File: src/rtl/jtag_pkg.sv
// Shared JTAG types: IEEE 1149.1 TAP state encoding, host FSM states and the TAP
// next-state function used by host and TAP-side blocks.
package jtag_pkg;

   typedef enum logic [3:0] {
      TAP_EXIT2_DR   = 4'h0,
      TAP_EXIT1_DR   = 4'h1,
      TAP_SHIFT_DR   = 4'h2,
      TAP_PAUSE_DR   = 4'h3,
      TAP_SELECT_IR  = 4'h4,
      TAP_UPDATE_DR  = 4'h5,
      TAP_CAPTURE_DR = 4'h6,
      TAP_SELECT_DR  = 4'h7,
      TAP_EXIT2_IR   = 4'h8,
      TAP_EXIT1_IR   = 4'h9,
      TAP_SHIFT_IR   = 4'hA,
      TAP_PAUSE_IR   = 4'hB,
      TAP_RTI        = 4'hC,
      TAP_UPDATE_IR  = 4'hD,
      TAP_CAPTURE_IR = 4'hE,
      TAP_TLR        = 4'hF
   } tap_state_t;

   typedef enum logic [2:0] {
      HS_RESET_SEQ = 3'd0,
      HS_IDLE      = 3'd1,
      HS_SEL       = 3'd2,
      HS_CAPTURE   = 3'd3,
      HS_SHIFT     = 3'd4,
      HS_UPDATE    = 3'd5,
      HS_RTI       = 3'd6
   } host_state_t;

   // TMS=1 edges that force any TAP into Test-Logic-Reset
   localparam int unsigned RESET_TMS_ONES = 5;

   function automatic tap_state_t tap_next(input tap_state_t s, input logic tms);
      tap_next = TAP_TLR;
      case (s)
         TAP_TLR:        tap_next = tms ? TAP_TLR       : TAP_RTI;
         TAP_RTI:        tap_next = tms ? TAP_SELECT_DR : TAP_RTI;
         TAP_SELECT_DR:  tap_next = tms ? TAP_SELECT_IR : TAP_CAPTURE_DR;
         TAP_CAPTURE_DR: tap_next = tms ? TAP_EXIT1_DR  : TAP_SHIFT_DR;
         TAP_SHIFT_DR:   tap_next = tms ? TAP_EXIT1_DR  : TAP_SHIFT_DR;
         TAP_EXIT1_DR:   tap_next = tms ? TAP_UPDATE_DR : TAP_PAUSE_DR;
         TAP_PAUSE_DR:   tap_next = tms ? TAP_EXIT2_DR  : TAP_PAUSE_DR;
         TAP_EXIT2_DR:   tap_next = tms ? TAP_UPDATE_DR : TAP_SHIFT_DR;
         TAP_UPDATE_DR:  tap_next = tms ? TAP_SELECT_DR : TAP_RTI;
         TAP_SELECT_IR:  tap_next = tms ? TAP_TLR       : TAP_CAPTURE_IR;
         TAP_CAPTURE_IR: tap_next = tms ? TAP_EXIT1_IR  : TAP_SHIFT_IR;
         TAP_SHIFT_IR:   tap_next = tms ? TAP_EXIT1_IR  : TAP_SHIFT_IR;
         TAP_EXIT1_IR:   tap_next = tms ? TAP_UPDATE_IR : TAP_PAUSE_IR;
         TAP_PAUSE_IR:   tap_next = tms ? TAP_EXIT2_IR  : TAP_PAUSE_IR;
         TAP_EXIT2_IR:   tap_next = tms ? TAP_UPDATE_IR : TAP_SHIFT_IR;
         TAP_UPDATE_IR:  tap_next = tms ? TAP_SELECT_DR : TAP_RTI;
      endcase
   endfunction

endpackage

File: src/rtl/jtag_tap_mirror.sv
// 16-state IEEE 1149.1 TAP controller tracking TMS on rising TCK; shared by host
// and TAP-side blocks.
module jtag_tap_mirror
   import jtag_pkg::*;
(
   input  logic       TCK,
   input  logic       RST,
   input  logic       TMS,
   output logic [3:0] tap_state
);

   tap_state_t state_q;

   always_ff @(posedge TCK or posedge RST) begin
      if (RST) state_q <= TAP_TLR;
      else     state_q <= tap_next(state_q, TMS);
   end

   assign tap_state = state_q;

endmodule

File: src/rtl/jtag_host_shifter.sv
// JTAG initiator running one IR or DR scan of len bits through a TAP chain.
// Optional TAP monitor ports (tap_state, tap_err) under `JTAG_HOST_TAP_MON_EN.
module jtag_host_shifter
   import jtag_pkg::*;
#(
   parameter  int unsigned MAX_LEN = 32,
   localparam int unsigned LEN_W   = $clog2(MAX_LEN + 1)
) (
   input  logic               TCK,
   input  logic               RST,
   input  logic               start,
   input  logic               ir_sel,
   input  logic [LEN_W-1:0]   len,
   input  logic [MAX_LEN-1:0] data_in,
   output logic               busy,
   output logic               done,
   output logic [MAX_LEN-1:0] data_out,
   output logic               TMS,
   input  logic               TDO,
`ifdef JTAG_HOST_TAP_MON_EN
   output logic [3:0]         tap_state,
   output logic               tap_err,
`endif
   output logic               TDI
);

   host_state_t        state, state_next;
   logic [LEN_W-1:0]   cnt, len_q, len_sat;
   logic               ir_q, last_bit, tms_c, tdi_c;
   logic [MAX_LEN-1:0] tdi_q, cap_q;
   logic [3:0]         mir_raw;
   tap_state_t         mir_state, tap_nxt;

   jtag_tap_mirror u_mirror (
      .TCK       (TCK),
      .RST       (RST),
      .TMS       (TMS),
      .tap_state (mir_raw)
   );

   // tap_nxt is where the chain lands on the coming rising edge
   assign mir_state = tap_state_t'(mir_raw);
   assign tap_nxt   = tap_next(mir_state, TMS);
   assign len_sat   = (len > LEN_W'(MAX_LEN)) ? LEN_W'(MAX_LEN) : len;
   assign last_bit  = (cnt == len_q - LEN_W'(1));

   always_ff @(posedge TCK or posedge RST) begin
      if (RST) state <= HS_RESET_SEQ;
      else     state <= state_next;
   end

   // SEL/CAPTURE are left on the mirror, so IR gets its extra Select edge for free
   always_comb begin
      state_next = state;
      case (state)
         HS_RESET_SEQ: if (cnt == LEN_W'(RESET_TMS_ONES)) state_next = HS_IDLE;
         HS_IDLE:      if (start && (len_sat != '0)) state_next = HS_SEL;
         HS_SEL:       if (tap_nxt == (ir_q ? TAP_SELECT_IR : TAP_SELECT_DR))
                          state_next = HS_CAPTURE;
         HS_CAPTURE:   if (tap_nxt == (ir_q ? TAP_SHIFT_IR : TAP_SHIFT_DR))
                          state_next = HS_SHIFT;
         HS_SHIFT:     if (last_bit) state_next = HS_UPDATE;
         HS_UPDATE:    state_next = HS_RTI;
         HS_RTI:       state_next = HS_IDLE;
         default:      state_next = HS_RESET_SEQ;
      endcase
   end

   // TMS/TDI to present on the next rising edge
   always_comb begin
      tms_c = 1'b0;
      tdi_c = 1'b0;
      case (state)
         HS_RESET_SEQ: tms_c = (cnt < LEN_W'(RESET_TMS_ONES));
         HS_SEL:       tms_c = 1'b1;
         HS_SHIFT: begin
            tms_c = last_bit;
            tdi_c = tdi_q[0];
         end
         HS_UPDATE:    tms_c = 1'b1;
         default:      ;
      endcase
   end

   always_ff @(negedge TCK or posedge RST) begin
      if (RST) begin
         TMS <= 1'b1;
         TDI <= 1'b0;
      end else begin
         TMS <= tms_c;
         TDI <= tdi_c;
      end
   end

   always_ff @(posedge TCK or posedge RST) begin
      if (RST) begin
         cnt      <= '0;
         len_q    <= '0;
         ir_q     <= 1'b0;
         tdi_q    <= '0;
         cap_q    <= '0;
         data_out <= '0;
         busy     <= 1'b1;
         done     <= 1'b0;
      end else begin
         busy <= (state_next != HS_IDLE);
         done <= 1'b0;
         case (state)
            HS_RESET_SEQ: cnt <= cnt + LEN_W'(1);
            HS_IDLE: if (start) begin
               cnt   <= '0;
               len_q <= len_sat;
               ir_q  <= ir_sel;
               tdi_q <= data_in;
               cap_q <= '0;
               if (len_sat == '0) done <= 1'b1;
            end
            HS_SHIFT: begin
               cnt   <= cnt + LEN_W'(1);
               tdi_q <= tdi_q >> 1;
               cap_q <= {TDO, cap_q[MAX_LEN-1:1]};
            end
            // first bit captured sits at MAX_LEN-len; realign it to bit 0
            HS_RTI: begin
               done     <= 1'b1;
               data_out <= cap_q >> (LEN_W'(MAX_LEN) - len_q);
            end
            default: ;
         endcase
      end
   end

`ifdef JTAG_HOST_TAP_MON_EN
   assign tap_state = mir_raw;

   always_ff @(posedge TCK or posedge RST) begin
      if (RST)                                                 tap_err <= 1'b0;
      else if ((state_next == HS_IDLE) && (tap_nxt != TAP_RTI)) tap_err <= 1'b1;
   end
`endif

endmodule
File: config.mk
export PLATFORM = ihp-sg13g2
export DESIGN_NAME = jtag_host_shifter
export DESIGN_NICKNAME = d
export VERILOG_FILES = /design/src/rtl/jtag_pkg.sv /design/src/rtl/jtag_tap_mirror.sv /design/src/rtl/jtag_host_shifter.sv
export SDC_FILE = /design/constraint.sdc
export NUM_CORES = 1
export LEC_CHECK = 0
export BUFFER_PORTS_ARGS = -buffer_cell sg13g2_buf_2
export CORE_AREA = 18 18 188 191
export CTS_CLUSTER_DIAMETER = 40
export DETAILED_ROUTE_END_ITERATION = 6
export DIE_AREA = 0 0 206 209
export MAX_ROUTING_LAYER = Metal4
export PLACE_DENSITY_LB_ADDON = 0.12
export SETUP_SLACK_MARGIN = 0.5
export SLEW_MARGIN = 20
export SYNTH_ARGS = -nofsm -noshare
export SYNTH_HDL_FRONTEND = slang
export SYNTH_SLANG_ARGS = --single-unit
File: constraint.sdc
create_clock -name TCK -period 3 [get_ports TCK]
set_clock_uncertainty 0.1 [all_clocks]
set_input_delay 0.15 -clock TCK [delete_from_list [all_inputs] [get_ports TCK]]
set_output_delay 0.15 -clock TCK [all_outputs]
set_load 0.05 [all_outputs]
* Word level (Yosys, flattened, before mapping)
Cells that the tools add are included.
Word-level totals: flip-flop bits (word level) 120, memories 0, bits in latches 0, RAM bits 0, ROM bits 0, output and inout bits 36
Operators by class: shifts and indexed selects 1, $lt $le $gt $ge 2, multiplexer cells 33, reductions and logical operators 15, multiply operators 0, equality and inequality tests 27, $add $sub $neg 3, bitwise operators 0, divide/modulo/power cells 0
Operators with widths (count):
- 32-bit one-hot mux with 2 select lines | 2
- 32-bit 2-to-1 mux | 2
- 4-bit one-hot mux with 12 select lines | 1
- 4-bit equality test (second input constant) | 8
- 32-bit by 6-bit right shift with 32-bit output | 1
- 3-bit 2-to-1 mux | 9
- 3-bit one-hot mux with 7 select lines | 1
- 4-bit by 3-bit equality test with 1-bit output (second input constant) | 4
- 2-bit 2-to-1 mux | 7
- 6-bit 2-to-1 mux | 2
- 6-bit one-hot mux with 2 select lines | 1
- 3-bit equality test (second input constant) | 3
- 4-bit by 2-bit equality test with 1-bit output (second input constant) | 2
- 4-bit 2-to-1 mux | 2
- 2-bit OR reduction | 4
- 6-bit by 1-bit adder with 6-bit output (second input constant) | 1
- 3-bit by 2-bit equality test with 1-bit output (second input constant) | 2
- 6-bit by 3-bit equality test with 1-bit output (second input constant) | 1
- 6-bit equality test | 1
- 6-bit > comparator (second input constant) | 1
- 6-bit zero test | 1
- 6-bit by 3-bit < comparator with 1-bit output (second input constant) | 1
- 2-bit AND reduction | 3
- 6-bit nonzero test | 1
- other kinds (16) | 20

* Longest topological paths before layout
Gate-level depths: netlist of run 1.
depth after elaboration 7, depth in mapped cells 9, mapped depth without buffers 6

* Cells and area by module
A second synthesis of run 1 with hierarchy kept.
Unflattened totals: cell total of the unflattened synthesis 753, area, all modules 12718.2 um^2
By module, submodules not included:
- jtag_host_shifter | sequential area each 5682.7 um^2, instances 1, area each 12339.1 um^2, cells each 727
- jtag_tap_mirror | sequential area each 196.0 um^2, instances 1, area each 379.1 um^2, cells each 26

==> results of run 1 <==
==> cells in the mapped netlist (all sizes together) <==
cell	count
a21o	6
buf	71
inv	45
nand3b	3
and3	8
xor2	8
mux4	29
nor2b	10
nand2	86
or2	1
or4	1
o21ai	121
xnor2	9
and2	57
nand3	46
mux2	24
a21oi	61
nand4	7
or3	3
nor2	25
nor3	5
nor4	6
a22oi	8
a221oi	9
nand2b	10
dfrbpq	120
==> through the flow <==
step / total power, W / area (µm²) / util
after global placement: 0.002093 / 13630 / 0.4728
after detailed placement: 0.002094 / 13630 / 0.4728
after CTS: 0.004357 / 16260 / 0.5643
after floorplan: 0.002059 / 12860 / -
final: 0.004335 / 16770 / 0.5820
after global routing: 0.004453 / 16770 / 0.5820
==> final cells by class <==
class / instances / share of cell area
Clock buffer: 50 / 0.09010
Timing Repair Buffer: 291 / 0.1750
Clock inverter: 10 / 0.003245
Sequential cell: 120 / 0.3509
Inverter: 44 / 0.01536
Multi-Input combinational cell: 543 / 0.3654
==> registers in the layout, indices dropped and copies added (netlist names) <==
| register | cells |
|---|---|
| data_out | 32 |
| tdi_q | 32 |
| busy | 1 |
| cap_q | 32 |
| len_q | 6 |
| TMS | 1 |
| done | 1 |
| TDI | 1 |
| state | 3 |
| ir_q | 1 |
| cnt | 6 |
| u_mirror.tap_state | 4 |
==> critical path, cell delays in order (launching register included) <==
cell and delay, ns:
dfrbpq_2 0.19, buf_1 0.09, buf_1 0.17, xor2_1 0.14
nor2_1 0.05, a221oi_1 0.21, nor4_2 0.09, nor2b_1 0.06
==> per-layer routing <==
layer | routed length [µm] | vias up | global-route usage | share of wire
Metal1 | - | 3386 | - | -
Metal2 | 14690 | 3087 | 0.2109 | 0.53
Metal3 | 11910 | 164 | 0.1324 | 0.43
Metal4 | 1003 | 0 | 0.002529 | 0.036
Metal5 | 0 | - | - | 0
==> power groups by stage <==
stage	registers (W)	clock network, W	logic [W]
floorplan	0.00203	0.00000395	0.0000212
global placement	0.00203	0.00000395	0.0000544
detailed placement	0.00203	0.00000395	0.0000556
CTS	0.00202	0.00225	0.0000891
global route	0.00202	0.00234	0.0000960
finish	0.00202	0.00223	0.0000891
==> repair_timing <==
| item | CTS | global route |
|---|---|---|
| pin swaps | 8 | 18 |
| hold endpoints to repair | 46 | 0 |
| setup endpoints to repair | 3 | 28 |
| setup buffers | 43 | 29 |
| resized for setup | 7 | 47 |
| hold buffers | 44 | 0 |
==> cells by family after synthesis <==
| kind of cell | Yosys count | share of synthesized area |
|---|---|---|
| xor+xnor | 17 | 0.01927 |
| flops | 120 | 0.4592 |
| compound gates | 205 | 0.1519 |
| simple gates | 268 | 0.1816 |
| buf+inv | 116 | 0.06775 |
| mux | 53 | 0.1203 |
==> worst max-delay path by stage <==
stage,depth (start not counted),end,slack (ns)
after floorplan,6,TMS,0.28
after global placement,6,TMS,0.28
after detailed placement,5,TMS,0.26
after CTS,6,TMS,0.39
after global routing,26,data_out[3],0.23
final,7,TMS,0.32
==> impl_metrics.py, run 1 <==
metrics = {
    "status": {
        "violations": "fanout limit",
        "status": "finished with violations",
    },
    "timing": {
        "drv_fanout": 1,
        "fin_tns_setup_ns": 0,
        "whs_ns": 0.1736,
        "tightestPinTransition_ns": 0.5018,
        "rsz0062_at_grt": "true",
        "final_hold_viol_count": 0,
        "maxSlewViolCount": 0,
        "setup_violations": 0,
        "worst_slack_ns": 0.3185,
        "slew-limit-headroom": 0.7999,
    },
    "cells_and_area": {
        "multi_input_area_um2": 6129,
        "mostFrequentLayoutCell": "buf_1",
        "nNetsFinal": 1094,
        "seqCellArea_um2": 5886,
        "n_antenna_cell": 0,
        "instances_no_fill": 1058,
        "fillers": 1501,
        "syn_to_final_growth_pct": 31.02,
        "final_cell_mix": "152 x buf_1, 121 x o21ai_1, 116 x dfrbpq_1",
        "final_layout_size_suffix_gt1_frac": 0.1597,
    },
    "cts": {
        "cts_tree": "done",
        "clkSinkCount": 120,
        "clk_pin_slew_ns": 0.03,
        "root_buffer": "buf_8",
        "clk_latency_ns": 0.38,
        "cts_buffers": 49,
        "htreeDepth": 5,
        "cts.path.max_buffers": 3,
    },
    "routing": {
        "firstDrtPassIters": 4,
        "routed_wl_mm": 27.61,
        "viasPerCell": 6.273,
        "wl_per_cell_um": 26.10,
        "drc_errors": 0,
        "drtIter0Drc": 403,
        "vias": 6637,
        "ant_nets": 0,
    },
    "worst_setup_path": {
        "cp.arrival_ns": 1.34,
        "r2r_cells": 7,
        "crit_path_max_fanout": 7,
        "critPathLaunchType": "flop",
        "worstPathRequired_ns": 1.66,
        "reg2reg_to": "TMS",
        "r2r-start": "len_q[1]",
        "end_kind": "flop",
        "cp-startpoint": "len_q[1]",
        "rrSetupSlack_ns": 0.32,
        "critical_path_class": "flop to flop",
    },
    "worst_hold_path": {
        "min_to": "tdi_q[3]",
        "hp-start": "tdi_q[4]",
        "hold-path-cell-count": 2,
        "worstHoldPathType": "flop to flop",
    },
    "power_and_ir_drop": {
        "switching_share": 0.1553,
        "pwr-share-comb": 0.021,
        "switchingPower_w": 0.0006733,
        "ir_drop_mv": 5.137,
        "internal_power_w": 0.003661,
        "power.share.sequential": 0.466,
        "power_density_nw_per_um2": 258.4,
        "p_leak_nw": 895.6,
        "clock_power_share": 0.513,
    },
    "synth": {
        "ys_ff_latch": 120,
        "ys_types": 32,
        "syn-instance-count": 779,
        "ys_seq_area_frac": 0.4592,
        "yosys-top-cells-area": "dfrbpq_1 46%, mux4_1 8.6%, o21ai_1 8.6%",
        "netlist_area_um2": 12800,
        "yosysWarnings": 1,
        "synth.avg_cell_area_um2": 16.43,
        "yosysTopAreaCellShare": 0.4592,
        "yosysTopAreaCell": "dfrbpq_1",
        "syn_nets": 822,
    },
    "job": {
        "drv_cap": 0,
    },
    "floorplan": {
        "core-area_um2": 28820,
        "rows": 45,
        "ios": 79,
        "die_height_um": 209,
        "start_util": 0.4442,
        "die_x_um": 206,
        "num_tap_cells": 0,
        "dieArea_um2": 43050,
    },
    "placement": {
        "gp_congestion": 0.6469,
        "port_buffers": 78,
        "hpwl_mm": 19.61,
        "pre_cts_ws_ns": 0.2633,
        "placed_cells": 883,
    },
    "global_route": {
        "grt_pass1_vias": 6797,
        "grt_overflow": 0,
        "grt_max_degree": 17,
        "antenna_found_initial": 0,
        "grt_usage": 0.1166,
        "grt_pass1_wl_mm": 43.44,
    },
}
(Power assumes the default switching activity.)
==> run 2: changes to the inputs <==
ABC_AREA = 1   (was not set)
CORE_AREA = 18 18 187 190   (was 18 18 188 191)
DIE_AREA = 0 0 205 208   (was 0 0 206 209)
REMOVE_ABC_BUFFERS = 1   (was not set)
==> run 2 against run 1 <==
The run still ends with fanout limit unresolved. Wire length is 5.0% lower. Cell count grew 9.8%. Die area fell by 0.96%. Hold slack lost 0.13 ns. Utilization fell by 2.6 points. Area after synthesis fell by 1.7%. Clock power about the same. Combinational power shrank 12%. Worst setup slack gained 0.069 ns. Global-route usage about the same. Highest routed layer unchanged.
==> impl_metrics.py, run 2 <==
metrics = {
    "worst_setup_path": {
        "reg2reg_to": "TMS",
        "critical_path_class": "flop to flop",
        "critPathLaunchType": "flop",
        "r2r-start": "len_q[1]",
        "rrSetupSlack_ns": 0.39,
        "r2r_cells": 8,
        "crit_path_max_fanout": 4,
        "cp.arrival_ns": 1.27,
        "cp-startpoint": "len_q[1]",
        "worstPathRequired_ns": 1.66,
        "end_kind": "flop",
    },
    "synth": {
        "ys_ff_latch": 120,
        "ys_types": 27,
        "yosysTopAreaCell": "dfrbpq_1",
        "ys_seq_area_frac": 0.4670,
        "synth.avg_cell_area_um2": 13.56,
        "yosysWarnings": 1,
        "yosysMostFrequentCell": "nand2_1",
        "synth_common_cells": "242 x nand2_1, 120 x dfrbpq_1, 118 x inv_1",
        "yosys-top-cells-area": "dfrbpq_1 47%, nand2_1 14%, nand3_1 8.2%",
        "ys.flop_type": "dfrbpq_1",
        "syn-instance-count": 928,
        "netlist_area_um2": 12590,
        "yosysTopAreaCellShare": 0.4670,
    },
    "power_and_ir_drop": {
        "power.share.sequential": 0.469,
        "switchingPower_w": 0.0006559,
        "clock_power_share": 0.513,
        "p_leak_nw": 899.4,
        "switching_share": 0.1522,
        "pwr-share-comb": 0.018,
        "internal_power_w": 0.003652,
        "power_density_nw_per_um2": 270.4,
        "ir_drop_mv": 6.348,
    },
    "floorplan": {
        "core-area_um2": 28660,
        "die_height_um": 208,
        "die_x_um": 205,
        "num_tap_cells": 0,
        "rows": 45,
        "dieArea_um2": 42640,
        "ios": 79,
        "start_util": 0.4393,
    },
    "timing": {
        "final_hold_viol_count": 0,
        "slew-limit-headroom": 0.7989,
        "maxSlewViolCount": 0,
        "tightestPinTransition_ns": 0.5042,
        "rsz0062_at_grt": "true",
        "setup_violations": 0,
        "worst_slack_ns": 0.3875,
        "drv_fanout": 1,
    },
    "routing": {
        "firstDrtPassIters": 4,
        "ant_nets": 0,
        "maxUsedRoutingLayer": "Metal4",
        "routed_wl_mm": 26.23,
        "wl_per_cell_um": 22.57,
        "vias": 6739,
        "drtIter0Drc": 360,
        "drc_errors": 0,
        "dr_wl_metal4_um": 380,
        "wl_metal3_mm": 12.12,
        "wl_metal2_mm": 13.72,
        "viasPerCell": 5.799,
    },
    "placement": {
        "gp_congestion": 0.6693,
        "hpwl_mm": 19.64,
        "placed_cells": 1043,
        "pre_cts_ws_ns": 0.1527,
        "port_buffers": 78,
    },
    "global_route": {
        "grt_overflow": 0,
        "grt_max_degree": 17,
        "grt_pass1_vias": 6938,
        "grt_pass1_wl_mm": 42.03,
        "antenna_found_initial": 0,
        "grt_usage": 0.1167,
    },
    "cells_and_area": {
        "final_layout_size_suffix_gt1_frac": 0.1377,
        "syn_to_final_growth_pct": 26.58,
        "final_cell_mix": "239 x nand2_1, 122 x inv_1, 117 x dfrbpq_1",
        "instances_no_fill": 1162,
        "nNetsFinal": 1199,
        "mostFrequentLayoutCell": "nand2_1",
        "reg_top3": "cap_q x32, data_out x32, tdi_q x32",
        "n_antenna_cell": 0,
        "fillers": 1628,
    },
    "job": {
        "drv_cap": 0,
    },
    "cts": {
        "cts.path.max_buffers": 3,
        "clkSinkCount": 120,
        "clk_latency_ns": 0.38,
        "clk_pin_slew_ns": 0.03,
        "htreeDepth": 5,
        "cts_buffers": 49,
        "root_buffer": "buf_8",
        "cts_tree": "done",
    },
    "status": {
        "violations": "fanout limit",
        "status": "finished with violations",
    },
    "worst_hold_path": {
        "worstHoldPathType": "input port to async pin",
    },
}
[run 2: cell count changes in the layout (fill, tap and decap cells not counted), moves of 30 or more]
cell     before  now
nand2_1      84  239
inv_1        52  122
nand3_1      46  114
and2_1       57    2
o21ai_1     121   74
nor3_1        5   50
buf_1       152  109
a21oi_1      53   23
[run 2: layer usage]
layer,global-route usage,vias to the layer above
Metal2,0.2044,3047
Metal1,-,3605
Metal5,-,-
Metal3,0.1382,87
Metal4,0.0005327,0
[run 2: repair_timing]
action / CTS / global route
setup buffers: 14 / 3
hold buffers: 44 / 0
endpoints found under the hold margin: 41 / 0
pin swaps: 14 / 6
gates resized for setup: 18 / 9
endpoints found under the setup margin: 6 / 8
[run 2: worst max-delay path by stage]
stage	depth (start not counted)	endpoint	slack, ns
global route	9	state[1]	0.29
detailed placement	8	TMS	0.15
finish	8	TMS	0.39
CTS	8	TMS	0.41
floorplan	5	TDI	-1.30
global placement	8	TMS	0.19
[run 2: power groups by stage]
stage / Clock (W) / Combinational [W] / Sequential [W]
after global placement: 0.00000395 / 0.0000450 / 0.00203
final: 0.00221 / 0.0000782 / 0.00202
after CTS: 0.00223 / 0.0000781 / 0.00202
after detailed placement: 0.00000395 / 0.0000456 / 0.00203
after floorplan: 0.00000395 / 0.0000153 / 0.00204
after global routing: 0.00232 / 0.0000847 / 0.00202
[run 2: area by class of cell]
cell class                      instances  area, µm²  area share
Inverter                              120      675.0     0.04236
Clock buffer                           49       1504     0.09440
Sequential cell                       120       5884      0.3693
Multi-Input combinational cell        631       5556      0.3487
Timing Repair Buffer                  232       2261      0.1419
Clock inverter                         10      54.43    0.003416
[run 2: cells by family after synthesis]
kind of cell / Yosys count / share of synthesized area
simple gates: 479 / 0.3070
compound gates: 140 / 0.1162
mux: 1 / 0.001441
xor+xnor: 11 / 0.01268
buf+inv: 177 / 0.09571
flops: 120 / 0.4670
[run 2: through the flow]
| step | instance area, µm² | hold WS [ns] | total power (W) | util | TNS [ns] |
|---|---|---|---|---|---|
| 4_1_cts | 15880 | 0.03359 | 0.004330 | 0.5540 | 0 |
| 2_1_floorplan | 12050 | 0.1494 | 0.002062 | - | -19.30 |
| 6_report | 15930 | 0.04433 | 0.004309 | 0.5560 | 0 |
| 3_3_place_gp | 13430 | 0.1811 | 0.002082 | 0.4688 | 0 |
| 5_1_grt | 15930 | 0.01355 | 0.004424 | 0.5560 | 0 |
| 3_5_place_dp | 13430 | 0.1824 | 0.002083 | 0.4688 | 0 |
[run 2: worst max-delay path, cell delays in order (launching register included)]
cell and delay (ns):
dfrbpq_2 0.18, nor2_2 0.09, nand2_2 0.08, nor2_2 0.10
xnor2_1 0.15, xnor2_1 0.12, nand2_1 0.08, nor2_2 0.07
nor3_1 0.04
==> run 3: changes to the inputs <==
HOLD_SLACK_MARGIN = 0.08   (was not set)
REMOVE_ABC_BUFFERS = not set   (was 1)
SKIP_LAST_GASP = 1   (was not set)
==> run 3 against run 2 <==
The run still ends with fanout limit unresolved. Sequential power is essentially flat. First-iteration DRC count increased by 1.4%. Critical endpoint unchanged. Via count rose by 4.5%. Critical path type unchanged.
==> impl_metrics.py, run 3 (synthesized netlist as in run 2, its figures left out) <==
metrics = {
    "status": {
        "status": "finished with violations",
        "violations": "fanout limit",
    },
    "floorplan": {
        "die_x_um": 205,
        "ios": 79,
        "rows": 45,
        "start_util": 0.4393,
        "die_height_um": 208,
        "core-area_um2": 28660,
        "num_tap_cells": 0,
        "dieArea_um2": 42640,
    },
    "placement": {
        "port_buffers": 78,
        "gp_congestion": 0.6522,
        "pre_cts_ws_ns": 0.1892,
        "placed_area_um2": 13480,
        "hpwl_mm": 20.72,
    },
    "cts": {
        "clkSinkCount": 120,
        "clk_pin_slew_ns": 0.03,
        "root_buffer": "buf_8",
        "clk_latency_ns": 0.38,
        "cts_buffers": 49,
        "cts_tree": "done",
        "cts.path.max_buffers": 3,
        "htreeDepth": 5,
    },
    "cells_and_area": {
        "seqCellArea_um2": 5884,
        "final_cell_mix": "228 x nand2_1, 134 x buf_1, 124 x inv_1",
        "fin_util": 0.5803,
        "nNetsFinal": 1245,
        "mostFrequentLayoutCell": "nand2_1",
        "n_antenna_cell": 0,
        "syn_to_final_growth_pct": 32.11,
        "final_cell_area_um2": 16630,
        "reg_top3": "cap_q x32, data_out x32, tdi_q x32",
        "final_layout_size_suffix_gt1_frac": 0.1623,
        "fillers": 1577,
        "multi_input_area_um2": 5643,
    },
    "worst_setup_path": {
        "rrSetupSlack_ns": 0.28,
        "end_kind": "flop",
        "crit_path_max_fanout": 4,
        "critPathLaunchType": "flop",
        "worstPathRequired_ns": 1.66,
        "critical_path_class": "flop to flop",
        "cp.arrival_ns": 1.38,
    },
    "power_and_ir_drop": {
        "clock_power_share": 0.513,
        "fin_total_pwr_w": 0.004311,
        "power_density_nw_per_um2": 259.2,
        "ir_drop_mv": 4.392,
        "switchingPower_w": 0.0006570,
        "internal_power_w": 0.003653,
        "p_leak_nw": 871.8,
        "power.share.sequential": 0.468,
        "switching_share": 0.1524,
        "pwr-share-comb": 0.018,
    },
    "job": {
        "drv_cap": 0,
    },
    "routing": {
        "viasPerCell": 5.830,
        "firstDrtPassIters": 5,
        "routed_wl_mm": 27.83,
        "drc_errors": 0,
        "drtIter0Drc": 365,
        "wl_per_cell_um": 23.04,
        "vias": 7043,
        "ant_nets": 0,
    },
    "global_route": {
        "grt_overflow": 0,
        "grt_pass1_vias": 7051,
        "antenna_found_initial": 0,
        "grt_usage": 0.1223,
        "grt_pass1_wl_mm": 44.01,
        "grt_max_degree": 17,
    },
    "timing": {
        "fin_tns_setup_ns": 0,
        "setup_violations": 0,
        "drv_fanout": 1,
        "rsz0062_at_grt": "true",
        "worst_slack_ns": 0.2785,
        "tightestPinTransition_ns": 0.5825,
        "final_hold_viol_count": 0,
        "slew-limit-headroom": 0.7677,
        "maxSlewViolCount": 0,
    },
    "worst_hold_path": {
        "worstHoldPathType": "flop to flop",
    },
    "synth": {
        "syn_nets": 971,
    },
}
## run 3: cell types whose count changed in the layout (fill, tap and decap cells not counted), moves of 5 or more
| cell | before | now |
|---|---|---|
| dlygate4sd3_1 | 44 | 49 |
| buf_2 | 76 | 85 |
| nand2_1 | 239 | 228 |
| nand2_2 | 6 | 17 |
| buf_1 | 109 | 134 |
## run 3: cell type report
cell class | count | share of cell area
clock buffer | 49 | 0.09044
clock inverter | 10 | 0.003273
inverter | 120 | 0.04080
multi-input combinational | 631 | 0.3393
sequential | 120 | 0.3538
timing repair buffer | 278 | 0.1724
## run 3: per-layer routing
layer   global-route usage  up-vias  routed length, µm  part of all wire
Metal1                   -     3695                  -                 -
Metal2              0.2310     3220              15540              0.56
Metal3              0.1311      128              11450              0.41
Metal5                   -        -                  0                 0
Metal4            0.001918        0                844             0.030
## run 3: path summary, 6_finish.rpt
check                           from        end  depth (start not counted)
hold reg to reg            cap_q[28]  cap_q[28]                          2
setup reg to reg            len_q[0]        TMS                          9
max in group asynchronous        RST        TDI                          4
min in group asynchronous        RST   len_q[1]                          3
setup / recovery            len_q[0]        TMS                          9
hold / removal             cap_q[28]  cap_q[28]                          2
## run 3: stage by stage
stage | hold WS [ns] | cells
6_report | 0.1856 | 1208
2_1_floorplan | 0.1494 | 928
4_1_cts | 0.1883 | 1181
5_1_grt | 0.1992 | 1208
3_5_place_dp | 0.1816 | 1047
3_3_place_gp | 0.1778 | 1047
## run 3: critical path, stage by stage, from the launching register on
cell and delay (ns):
dfrbpq_2 0.19, nor2_2 0.08, nand2_2 0.07, nor2_2 0.11
xnor2_1 0.13, buf_1 0.11, xnor2_1 0.12, nand2_2 0.09
nor2_2 0.08, nor3_1 0.04
## run 3: what timing repair did
action,in CTS,in global routing
setup endpoints to repair,5,35
gates resized for setup,19,50
pin swaps,11,18
hold buffers,49,0
hold endpoints to repair,47,0
setup buffers,27,27
## run 3: power by group through the flow
stage	Clock [W]	Sequential [W]	Combinational [W]
finish	0.00221	0.00202	0.0000787
global route	0.00232	0.00202	0.0000850
floorplan	0.00000395	0.00203	0.0000155
global placement	0.00000395	0.00203	0.0000454
detailed placement	0.00000395	0.00203	0.0000458
CTS	0.00223	0.00202	0.0000789
